[src/rtl/instr_fetch.sv]
// Instruction fetch unit: walks a PC through an asynchronous-read SRAM, queues
// fetched words in a 2-entry FIFO for the decoder, and stops on a halt word.
module instr_fetch #(
    parameter logic [10:0] START_ADDR = 11'd16,
    parameter logic [15:0] HALT_WORD  = 16'hFFFF
) (
    input  logic        clk,
    input  logic        reset,
    input  logic        run,
    output logic [10:0] sram_addr,
    output logic        sram_oe_n,
    input  logic [15:0] sram_rdata,
    output logic [15:0] instr,
    output logic [10:0] instr_pc,
    output logic        instr_valid,
    input  logic        instr_ready,
    input  logic        redirect,
    input  logic [10:0] redirect_addr,
    output logic        halted
);

    typedef enum logic [1:0] {IDLE, FETCH, HALTED} state_t;

    state_t      state, state_nxt;
    logic [10:0] pc;
    logic [15:0] fifo_word [2];
    logic [10:0] fifo_pc   [2];
    logic [1:0]  count;
    logic        inflight, halt_cap, push, pop, issue;
    logic [2:0]  occupancy;

    // The registered read enable doubles as the in-flight flag: the word for
    // the address on sram_addr is present on sram_rdata this same cycle.
    assign inflight  = ~sram_oe_n;
    assign halt_cap  = inflight && (sram_rdata == HALT_WORD);
    assign pop       = instr_valid && instr_ready;
    // Redirect drops any in-flight word; halt words are consumed, not queued.
    assign push      = inflight && !halt_cap && !redirect;
    // pop implies count >= 1, so this never underflows.
    assign occupancy = {1'b0, count} + {2'b00, inflight} - {2'b00, pop};
    assign issue     = (state == FETCH) && run && !redirect && !halt_cap
                       && (occupancy < 3'd2);

    assign instr_valid = (count != 2'd0);
    assign instr       = instr_valid ? fifo_word[0] : 16'd0;
    assign instr_pc    = instr_valid ? fifo_pc[0]   : 11'd0;
    assign halted      = (state == HALTED);

    // State register.
    always_ff @(posedge clk) begin
        if (reset) state <= IDLE;
        else       state <= state_nxt;
    end

    // Next state: redirect beats a coincident halt capture.
    always_comb begin
        state_nxt = state;
        if (redirect) begin
            state_nxt = (state == IDLE) ? IDLE : FETCH;
        end else if (halt_cap) begin
            state_nxt = HALTED;
        end else begin
            case (state)
                IDLE:    if (run)  state_nxt = FETCH;
                FETCH:   if (!run) state_nxt = IDLE;
                default: state_nxt = state;
            endcase
        end
    end

    // PC and SRAM read port; one-cycle read strobe per issued address.
    always_ff @(posedge clk) begin
        if (reset) begin
            pc        <= START_ADDR;
            sram_addr <= START_ADDR;
            sram_oe_n <= 1'b1;
        end else begin
            sram_oe_n <= ~issue;
            if (issue) sram_addr <= pc;
            if (redirect)   pc <= redirect_addr;
            else if (issue) pc <= pc + 11'd1;
        end
    end

    // Two-entry FIFO, entry 0 is the head; redirect flushes it.
    always_ff @(posedge clk) begin
        if (reset) begin
            count        <= 2'd0;
            fifo_word[0] <= 16'd0;
            fifo_word[1] <= 16'd0;
            fifo_pc[0]   <= 11'd0;
            fifo_pc[1]   <= 11'd0;
        end else if (redirect) begin
            count <= 2'd0;
        end else begin
            case ({push, pop})
                2'b10: begin
                    if (count == 2'd0) begin
                        fifo_word[0] <= sram_rdata;
                        fifo_pc[0]   <= sram_addr;
                    end else begin
                        fifo_word[1] <= sram_rdata;
                        fifo_pc[1]   <= sram_addr;
                    end
                    count <= count + 2'd1;
                end
                2'b01: begin
                    fifo_word[0] <= fifo_word[1];
                    fifo_pc[0]   <= fifo_pc[1];
                    count        <= count - 2'd1;
                end
                2'b11: begin
                    if (count == 2'd1) begin
                        fifo_word[0] <= sram_rdata;
                        fifo_pc[0]   <= sram_addr;
                    end else begin
                        fifo_word[0] <= fifo_word[1];
                        fifo_pc[0]   <= fifo_pc[1];
                        fifo_word[1] <= sram_rdata;
                        fifo_pc[1]   <= sram_addr;
                    end
                end
                default: ;
            endcase
        end
    end

endmodule

[config.mk]
export PLATFORM = ihp-sg13g2
export DESIGN_NAME = instr_fetch
export DESIGN_NICKNAME = d
export VERILOG_FILES = /design/src/rtl/instr_fetch.sv
export SDC_FILE = /design/constraint.sdc
export NUM_CORES = 1
export LEC_CHECK = 0
export BUFFER_PORTS_ARGS = -buffer_cell sg13g2_buf_2
export CAP_MARGIN = 10
export CORE_UTILIZATION = 45
export CTS_BUF_LIST = sg13g2_buf_4
export CTS_CLUSTER_SIZE = 6
export DETAILED_ROUTE_END_ITERATION = 12
export PLACE_DENSITY = 0.7
export SYNTH_ARGS = -nofsm -noshare
export SYNTH_HDL_FRONTEND = slang
export SYNTH_SLANG_ARGS = --single-unit
[constraint.sdc]
create_clock -name clk -period 1.6 [get_ports clk]
set_input_delay 0.24 -clock clk [delete_from_list [all_inputs] [get_ports clk]]
set_output_delay 0.24 -clock clk [all_outputs]
set_load 0.01 [all_outputs]
==> results.md, run 1 <==
- Crit path arrival time: between 1 and 1.5 ns
- Nets: 695
- Die Y: ~160 um
- Worst Setup End Kind: primary output
- Multi-input logic area: 2950 um2
- Top_reg_cell synth: dfrbpq_1
- Distinct cells, synth: 32
- Area growth, synth to finish: 20.5%
- Critical Path Source Type: register
- Register area: 3970 um2
- CP max stage delay: 0.27 ns
- Final Critical Period: 1.40 ns
- Htree depth: 4
- Post-synth top area share: 52.6%
- DR iter-0 viols: 255
- Initial antenna violation count: 0
- Failing checks: fanout limit
- Worst Tran Pin Value: ~0.27 ns
- Die W: between 150 and 200 um
- Max-fanout violation count: 1
- HPWL after detailed placement: approximately 12000 um
- Setup TNS: 0 ns
- CORE AREA: 16100 um2
- Filler Cell Count: roughly 940
- GPL Wtd Cong: between 0.4 and 0.5
- Synth area leaders: dfrbpq_1, nand2_1, a21oi_1
- Post-Route Utilization: a little under three fifths
- Setup CP Type: register to primary output
- Synth warnings: 1
- Final critical-path share of the clock period: 87.6%
- Tapcell count: 0
- First drt pass iteration count: 5
- Synthesized flop and latch total: between 80 and 90
- Via count: 3705
- Die ar.: 27100 um2
- Clk_skew: 0.00569 ns
- Average wire per standard cell: roughly 22 um
- Crit path cell chain: or2_2, buf_1, buf_2, and2_1, buf_2
- Dpl cells: 642
- Setup WS pre-CTS: -0.00282 ns
- Leak: 468 nW
- Sink Count: 81
- First-pass GRT wire length: between 20000 and 25000 um
- Status: finished, violations left
- Cell taking the most area after synthesis: dfrbpq_1
- Total Power: 3.81 mW
- Placed inst area: ~8700 um2
- IO buf count: 72
- RSZ-0062 raised after global routing: no
- Cell row count: 33
- Final worst setup slack: 0.199 ns
- Final setup viols: 0
- CTS buffer count: 17
- Power Dens Cells: 419 nW/um2
- Slowest-stage cell, CP: dfrbpq_1
- GRT overflow: 0
- Final Slew Violations: 0
- Root Driver: buf_4
- Peak fanout along the critical path: 8
- Layout cell share with drive strength beyond 1: 15.5%
- Clock Tree Buf Depth: 2
- Final hold vios: 0
- CTS tree: built
- Final Non-Filler Cells: 676
- Worst Hold Class: input port to register
- Max VDD drop: 10200 uV
- Clock latency on the worst-skew pair: just under 0.3 ns
- Synthesized area: 7550 um2
- Max Clock Freq: 714 MHz
- DRC viols: 0
- Max cap viols: 0
- Slew HR: 89.3%
- Reg clk slew, reported paths: 0.05 ns
- Wirelength, routed: 14700 um
- N_diodes: 0
- Critical Path Most Common Cell: buf_2
- GR Util All Layers: 7.61%
- Vias per Instance: 5.48
- Finished Cell Area: between 9000 and 10000 um2
- Largest net degree at the start of global routing: 17
- Mean Syn Cell Area: 15.9 um2
- Final hold slack: ~0.14 ns
- Final ANT Viol Nets: 0
- I/O pin count: 73
- Post-synthesis sequential area ratio: 52.6%
- Starting Density: 46.9%
- CTS Hold Bufs: 0
- Syn Inst Count: 474
- Number of global-route vias before repair: 3853
- WP data required: 1.36 ns
layer usage:
metal | GRT usage [%] | up-vias | wire length, um
Metal4 | 0 | 0 | 490
Metal5 | 0 | - | 0
Metal3 | 12.2 | 97 | 6610
Metal1 | - | 1985 | -
Metal2 | 18.9 | 1623 | 7630
synthesized netlist by cell type (6+ instances only):
library cell and count:
nand2_1 87, dfrbpq_1 81, a21oi_1 58, a22oi_1 36, and2_1 35, o21ai_1 35, inv_1 34, nor2b_1 13
buf_1 12, buf_4 12, nand2b_1 8, nand3_1 8, nor2_1 7, nor4_1 7, buf_8 6
sequential cells by signal, summed over array words and instances (netlist names):
register,count
count,2
fifo_pc,22
fifo_word,32
pc,11
sram_addr,11
sram_oe_n,1
state,2
power breakdown:
group          switching, mW  total [mW]  internal, mW
sequential            0.0165        2.76          2.75
combinational         0.0950       0.154        0.0586
clock                  0.482       0.898         0.416
total                  0.593        3.81          3.22
cell families after synthesis:
family,count (synthesis),share of synthesized area [%]
and+or+nand+nor,189,21.5
AOI/OAI and AO/OA,133,17.1
DFF,81,52.6
buffers and inverters,68,8.27
xor gates and xnor gates,1,0.192
muxes,1,0.240
other,1,0.0962
cell type report:
class / count / area share (%)
flip-flops and latches: 81 / 43.6
multi-input cells: 324 / 32.4
repair buffers: 124 / 11.8
tie cells: 81 / 6.46
clock buffers: 17 / 2.71
inverters: 34 / 2.03
clock inverters: 15 / 0.898
worst max-delay path, delay by kind of cell, from the launching register on:
kind,cells,cell delay [ns]
buffers and inverters,3,0.36
DFF,1,0.27
and+or+nand+nor,2,0.24
worst paths after layout:
kind	startpoint	end	slack [ns]	depth (start not counted)
worst min-delay path	sram_rdata[0]	fifo_word[0][16]$_DFFE_PP_	0.14	3
worst max-delay path	count[0]$_SDFFE_PP0P_	instr_pc[6]	0.20	5
worst max register to register	sram_oe_n$_SDFF_PP1_	fifo_word[0][1]$_DFFE_PP_	0.20	8
worst min register to register	fifo_pc[0][16]$_DFFE_PP_	fifo_pc[0][16]$_DFFE_PP_	0.30	2
cell usage in the layout, fill, tap and decap left out:
master and instances:
buf_2 81, and4_1 4, tiehi 81, mux2_1 1, buf_1 40, a21o_1 1
dfrbpq_1 81, o21ai_1 35, nor2_2 1, inv_1 49, a22oi_1 36, nand3_1 8
nand2b_1 8, nor3_1 4, or4_1 1, xnor2_1 1, buf_4 19, nand4_1 5
and3_1 2, and2_1 35, or2_1 3, or3_1 2, nor4_2 1, buf_8 1
or2_2 1, nor4_1 7, nor2b_1 13, a221oi_1 2, nor2_1 7, a21oi_2 1
a21oi_1 58, nand2_1 87
repair_timing:
item,in CTS,in global routing
setup buffers,0,2
setup endpoints to repair,0,15
gates resized for setup,0,2
Power figures use the tool's default switching activity.
==> inputs of run 2 (changes only) <==
- clock period: 1.6 -> 1.4 ns (I/O delays scaled with it)
==> results.md, run 2 (synthesis results as in run 1) <==
- RSZ-0062 raised after global routing: no
- Max Clock Freq: 765 MHz
- I/O pin count: 73 (unchanged)
- Most common cell after layout, fill and taps aside: nand2_1
- Die W: 165 um (unchanged)
- Setup WS pre-CTS: -0.129 ns (-0.126 ns)
- WP data required: 1.55 ns (+0.19 ns)
- Nets: 711 (+2.3%)
- RR Endpoint: fifo_word[0][6]$_DFFE_PP_
- Failing checks: fanout limit
- Average wire per standard cell: 21.5 um (-1.4%)
- WP buf/inv: 2 (-1)
- Max reg flops: 32 (unchanged)
- Cell row count: 33 (unchanged)
- Critical Path Source Type: register
- Worst Setup End Kind: register
- Initial antenna violation count: 0 (unchanged)
- Reg2reg setup slack: 0.09 ns (-0.11 ns)
- Layout cell share with drive strength beyond 1: 17.9% (+2.4 points)
- Final Slew Violations: 0 (unchanged)
- Clock Tree Buf Depth: 2 (unchanged)
- Slew HR: 88.5% (-0.85 points)
- Crit path cell chain: nand2b_1, or4_1, or2_1, a221oi_1, buf_4, buf_1, a22oi_1, o21ai_1
- Placed inst area: 8950 um2 (+2.3%)
- Clock latency on the worst-skew pair: 0.29 ns (about the same)
- Starting Density: 46.9% (unchanged)
- Htree depth: 4 (unchanged)
- Final worst setup slack: 0.0929 ns (-0.106 ns)
- GR Metal3 Demand/Resource: 12.1% (-0.10 points)
- Vias per Instance: 5.41 (-1.3%)
- Commonest cells after routing, fill and taps aside: nand2_1, buf_2, tiehi
- Final hold vios: 0 (unchanged)
- Area growth, synth to finish: 23.7%
- CTS buffer count: 17 (unchanged)
- N_diodes: 0 (unchanged)
- Setup CP Type: register to register
- Final critical-path share of the clock period: 93.4%
- Dpl cells: 657 (+2.3%)
- Leak: 459 nW (-1.9%)
- Root Driver: buf_4
- Final setup viols: 0 (unchanged)
- CORE AREA: 16100 um2 (unchanged)
- Largest net degree at the start of global routing: 17 (unchanged)
- Reg clk slew, reported paths: 0.05 ns (about the same)
- Final Critical Period: between 1 and 1.5 ns
- Number of global-route vias before repair: 3847 (-0.16%)
- Hold Path End: fifo_word[0][21]$_DFFE_PP_
- GRT overflow: 0 (unchanged)
- GR Util All Layers: 7.70% (+0.089 points)
- Sink Count: 81 (unchanged)
- Worst Hold Class: input port to register
- Wirelength, routed: 14900 um (+0.94%)
- Tapcell count: 0 (unchanged)
- Final Non-Filler Cells: 692 (+2.4%)
- HPWL after detailed placement: 11800 um (+2.5%)
- Peak fanout along the critical path: 8 (unchanged)
- First-pass GRT wire length: 23700 um (+0.30%)
- Metal2 Use GR: 19.5% (+0.54 points)
- Power Dens Cells: 468 nW/um2 (+12%)
- Worst Tran Pin Value: 0.289 ns (+0.0213 ns)
- GPL Wtd Cong: 0.473 (-0.40%)
- Final ANT Viol Nets: 0 (unchanged)
- CTS Hold Bufs: 0 (unchanged)
- Max VDD drop: 16400 uV (+61%)
- Filler Cell Count: 921 (-1.7%)
- Status: finished, violations left
- Clk_skew: 0.00531 ns (-0.000385 ns)
- Reg2reg path depth: 8 (unchanged)
- Total Power: 4.37 mW (+15%)
- Slowest-stage cell, CP: dfrbpq_2
- IO buf count: 72 (unchanged)
- Crit path arrival time: 1.46 ns (+0.30 ns)
- Max-fanout violation count: 1 (unchanged)
- First drt pass iteration count: 4 (-1)
- Die Y: 165 um (unchanged)
- Metal4 Usage GRT: 0% (unchanged)
- Worst reg2reg startpoint: sram_oe_n$_SDFF_PP1_
- Hold depth: 2 (-1)
- DR iter-0 viols: 190 (-25%)
- Setup TNS: 0 ns (unchanged)
- Via count: 3743 (+1.0%)
- Largest registers: fifo_word x32, fifo_pc x22
- CP delay by family, top: simple AND/OR/NAND/NOR gates
- Biggest register: fifo_word
- GRT Max-Usage Layer: Metal2
- DRC viols: 0 (unchanged)
- HP Start: reset
- Die ar.: 27100 um2 (unchanged)
- Max cap viols: 0 (unchanged)
- CTS tree: built
- Finished Cell Area: 9330 um2 (+2.6%)
- CP max stage delay: 0.22 ns (-0.05 ns)
run 2: area by class of cell:
type                    count  area, um2  share of cell area, %
flip-flops and latches     81       3970                   42.6
multi-input cells         324       2960                   31.7
repair buffers            140       1300                   13.9
tie cells                  81        588                   6.30
clock buffers              17        247                   2.64
inverters                  34        185                   1.98
clock inverters            15       81.6                  0.875
run 2: how the worst max path moves through the flow:
stage                                           end  cells past startpoint  slack, ns                  start
final                     fifo_word[0][6]$_DFFE_PP_                      8       0.09   sram_oe_n$_SDFF_PP1_
after global routing      fifo_word[0][6]$_DFFE_PP_                      8      0.005   sram_oe_n$_SDFF_PP1_
after CTS                              instr_pc[10]                      5       0.02  count[0]$_SDFFE_PP0P_
after detailed placement  fifo_word[0][6]$_DFFE_PP_                      9      -0.13          sram_rdata[1]
after global placement    fifo_word[0][7]$_DFFE_PP_                      9      -0.05          sram_rdata[1]
after floorplan             fifo_pc[0][0]$_DFFE_PP_                      8       0.17          sram_rdata[8]
run 2: worst register-to-register path, stage by stage (launching register included):
cell      delay, ns
dfrbpq_2       0.22
nand2b_1       0.09
or4_1          0.18
or2_1          0.12
a221oi_1       0.14
buf_4          0.16
buf_1          0.11
a22oi_1        0.09
o21ai_1        0.06
run 2: repair_timing:
action	4_1_cts	5_1_grt
pin swaps	1	0
setup buffers	2	1
setup endpoints to repair	12	36
resized for setup	2	7
run 2: per-layer routing:
metal | vias up | routed length (um) | share of wire, %
Metal1 | 2012 | - | -
Metal2 | 1675 | 7950 | 53
Metal3 | 56 | 6610 | 44
Metal4 | 0 | 317 | 2.1
Metal5 | - | 0 | 0
run 2: power breakdown:
group / total (mW) / internal [mW] / switching, mW
combinational: 0.187 / 0.0758 / 0.111
clock: 1.03 / 0.475 / 0.551
sequential: 3.16 / 3.14 / 0.0193
run 2: per-stage QoR:
stage                     hold WS, ns  utilization, %
after global placement          0.285            55.6
after detailed placement        0.287            55.6
final                           0.118            57.9
after global routing            0.103            57.9
after CTS                       0.104            57.7
after floorplan                 0.277               -
==> inputs of run 3 (changes only) <==
- ABC_AREA: not set -> 1
- PLACE_DENSITY: 0.7 -> 0.69
- SLEW_MARGIN: not set -> 10
- clock period: 1.4 -> 1.3 ns (I/O delays scaled with it)
==> results.md, run 3 <==
- Mean Syn Cell Area: 15.2 um2 (-4.4%)
- GRT overflow: 0 (unchanged)
- Largest registers: fifo_word x32, fifo_pc x22
- Wirelength, routed: 15900 um (+7.1%)
- Status: finished, violations left
- Failing checks: fanout limit, setup timing
- Final worst setup slack: -0.00626 ns (-0.0991 ns)
- Crit path cell chain: buf_8, nor3_2, nand3_1, buf_1, nand3_1, nor2b_1, buf_2, buf_4, buf_8, o21ai_1, a21oi_1
- Top-count cell post-synth: nand2_1
- RSZ-0062 raised after global routing: yes
- Crit path arrival time: 1.47 ns (about the same)
- Worst Setup End Kind: register
- Setup TNS: -0.0108 ns (-0.0108 ns)
- WP buf/inv: 5 (+3)
- Hold depth: 2 (unchanged)
- CP delay by family, top: buffers and inverters
- Synth warnings: 1 (unchanged)
- Die ar.: 29900 um2 (+11%)
- DR iter-0 viols: 100 (-47%)
- GR Util All Layers: 7.29% (-0.41 points)
- Layout cell share with drive strength beyond 1: 35.1% (+17 points)
- Initial antenna violation count: 0 (unchanged)
- Nets: 836 (+18%)
- Clk_skew: 0.00757 ns (+0.00226 ns)
- Htree depth: 4 (unchanged)
- Largest family of logic cells by synthesized area: simple AND/OR/NAND/NOR gates
- Final hold vios: 0 (unchanged)
- HP Start: reset
- Final Critical Period: 1.31 ns (-0.000863 ns)
- Reg clk slew, reported paths: 0.05 ns (about the same)
- Final critical-path share of the clock period: 100% (+7.1 points)
- Critical Path Source Type: register
- Max Clock Freq: 766 MHz (about the same)
- CTS tree: built
- Worst reg2reg startpoint: sram_oe_n$_SDFF_PP1_
- Setup crit start: sram_oe_n$_SDFF_PP1_
- Top_reg_cell synth: dfrbpq_1
- Placed inst area: 10100 um2 (+13%)
- Sink Count: 81 (unchanged)
- Finished Cell Area: 11000 um2 (+18%)
- Synthesized area: 8570 um2 (+14%)
- Worst path depth: 11 (+3)
- Max VDD drop: 11400 uV (-30%)
- Simple-gate share of the synthesized area: 34.7% (+13 points)
- Syn Inst Count: 563 (+19%)
- Clock latency on the worst-skew pair: 0.29 ns (about the same)
- GR Metal3 Demand/Resource: 12.2% (+0.11 points)
- WP data required: 1.46 ns (-0.09 ns)
- Slew HR: 93.1% (+4.6 points)
- First-pass GRT wire length: 25600 um (+8.3%)
- CTS buffer count: 17 (unchanged)
- CTS Hold Bufs: 0 (unchanged)
- Synthesized flop and latch total: 81 (unchanged)
- Final ANT Viol Nets: 0 (unchanged)
- Worst Hold Class: input port to register
- Max-fanout violation count: 1 (unchanged)
- Setup CP Type: register to register
- N_diodes: 0 (unchanged)
- CP max stage delay: 0.22 ns (about the same)
- XOR/XNOR Fraction of Synth Area: 1.02% (+0.82 points)
- CORE AREA: 18700 um2 (+16%)
- Complex-gate fraction of the synthesized area: 8.74% (-8.4 points)
- Reg2reg path depth: 11 (+3)
- HPWL after detailed placement: 12400 um (+5.5%)
- Post-synth top area share: 46.3% (-6.3 points)
- Peak fanout along the critical path: 5 (-3)
- Power Dens Cells: 444 nW/um2 (-5.1%)
- Vias per Instance: 4.96 (-8.3%)
- Multiplexer share of the synthesized area: 0% (-0.24 points)
- Cell taking the most area after synthesis: dfrbpq_1
- Clock Tree Buf Depth: 2 (unchanged)
- Distinct cells, synth: 26 (-19%)
- Final Non-Filler Cells: 817 (+18%)
- Max reg flops: 32 (unchanged)
- Slowest-stage cell, CP: dfrbpq_2
- First drt pass iteration count: 5 (+1)
- Largest net degree at the start of global routing: 17 (unchanged)
- Final Slew Violations: 0 (unchanged)
- Die W: 173 um (+5.2%)
- Synth area leaders: dfrbpq_1, nand2_2, nand2_1
- Max cap viols: 0 (unchanged)
- Metal2 Use GR: 17.5% (-2.0 points)
- Post-synthesis sequential area ratio: 46.3% (-6.3 points)
- DRC viols: 0 (unchanged)
- Final setup viols: 3 (+3)
- GPL Wtd Cong: 0.493 (+4.2%)
- Average wire per standard cell: 19.5 um (-9.2%)
- Die Y: 173 um (+5.2%)
- Metal4 Usage GRT: 0% (unchanged)
- Reg2reg setup slack: -0.006 ns (-0.10 ns)
- Hold Path End: pc[1]$_SDFFE_PP0P_
- Cell row count: 36 (+9.1%)
- Tapcell count: 0 (unchanged)
- IO buf count: 72 (unchanged)
- Dpl cells: 763 (+16%)
- GRT Max-Usage Layer: Metal2
- Commonest cells after routing, fill and taps aside: nand2_1, nand2_2, tiehi
- Area growth, synth to finish: 28.7%
- Worst Tran Pin Value: 0.174 ns (-0.115 ns)
- Most common cell after layout, fill and taps aside: nand2_1
- Synth top cells by count: nand2_1, nand2_2, dfrbpq_1
- I/O pin count: 73 (unchanged)
- Leak: 542 nW (+18%)
- Starting Density: 45.9% (-0.98 points)
- Number of global-route vias before repair: 4282 (+11%)
- Biggest register: fifo_word
- Via count: 4054 (+8.3%)
- RR Endpoint: sram_addr[5]$_SDFFE_PP0P_
- Root Driver: buf_4
## run 3: cell families (layout without fill, tap and decap cells)
| logic type | after synthesis | count (layout) |
|---|---|---|
| simple gates | 334 | 334 |
| compound gates | 81 | 81 |
| flops | 81 | 81 |
| buf+inv | 60 | 234 |
| xor+xnor | 6 | 6 |
| other cells | 1 | 81 |
## run 3: stage by stage
| stage | hold WS (ns) | utilization [%] | total power, mW | worst slack [ns] |
|---|---|---|---|---|
| floorplan | 0.267 | - | 3.65 | 0.115 |
| global placement | 0.278 | 54.0 | 3.77 | -0.179 |
| detailed placement | 0.280 | 54.0 | 3.78 | -0.159 |
| CTS | 0.0668 | 57.2 | 4.91 | -0.0172 |
| global route | 0.0662 | 59.1 | 5.09 | -0.0887 |
| finish | 0.0966 | 59.1 | 4.90 | -0.00626 |
## run 3: worst register-to-register path, stage by stage, from the launching register on
cell and delay (ns):
dfrbpq_2 0.22, buf_8 0.08, nor3_2 0.03, nand3_1 0.06, buf_1 0.10, nand3_1 0.09
nor2b_1 0.13, buf_2 0.13, buf_4 0.11, buf_8 0.08, o21ai_1 0.07, a21oi_1 0.08
## run 3: final cells by class
type                            count  area (um2)
Sequential cell                    81        3970
Inverter                           29         207
Clock inverter                     15        81.6
Multi-Input combinational cell    421        3910
Timing Repair Buffer              173        2020
Tie cell                           81         588
Fill cell                        1053        7650
Clock buffer                       17         247
## run 3: layer usage
| layer | routed length [um] | vias to the layer above |
|---|---|---|
| Metal5 | 0 | - |
| Metal4 | 228 | 0 |
| Metal2 | 8590 | 1751 |
| Metal3 | 7120 | 51 |
| Metal1 | - | 2252 |
## run 3: where the power goes
part | switching [mW] | internal (mW)
clock | 0.607 | 0.512
sequential | 0.0234 | 3.40
combinational | 0.196 | 0.167
## run 3: timing repair
item,in CTS,in global routing
setup buffers,13,11
pin swaps,20,17
endpoints found under the setup margin,85,88
endpoints found under the hold margin,0,0
resized for setup,32,44
## run 3: worst max path at each step
stage                                       endpoint
after floorplan              fifo_pc[0][0]$_DFFE_PP_
after global placement     fifo_word[0][0]$_DFFE_PP_
after detailed placement  fifo_word[0][15]$_DFFE_PP_
after CTS                  fifo_word[0][7]$_DFFE_PP_
after global routing       sram_addr[5]$_SDFFE_PP0P_
final                      sram_addr[5]$_SDFFE_PP0P_
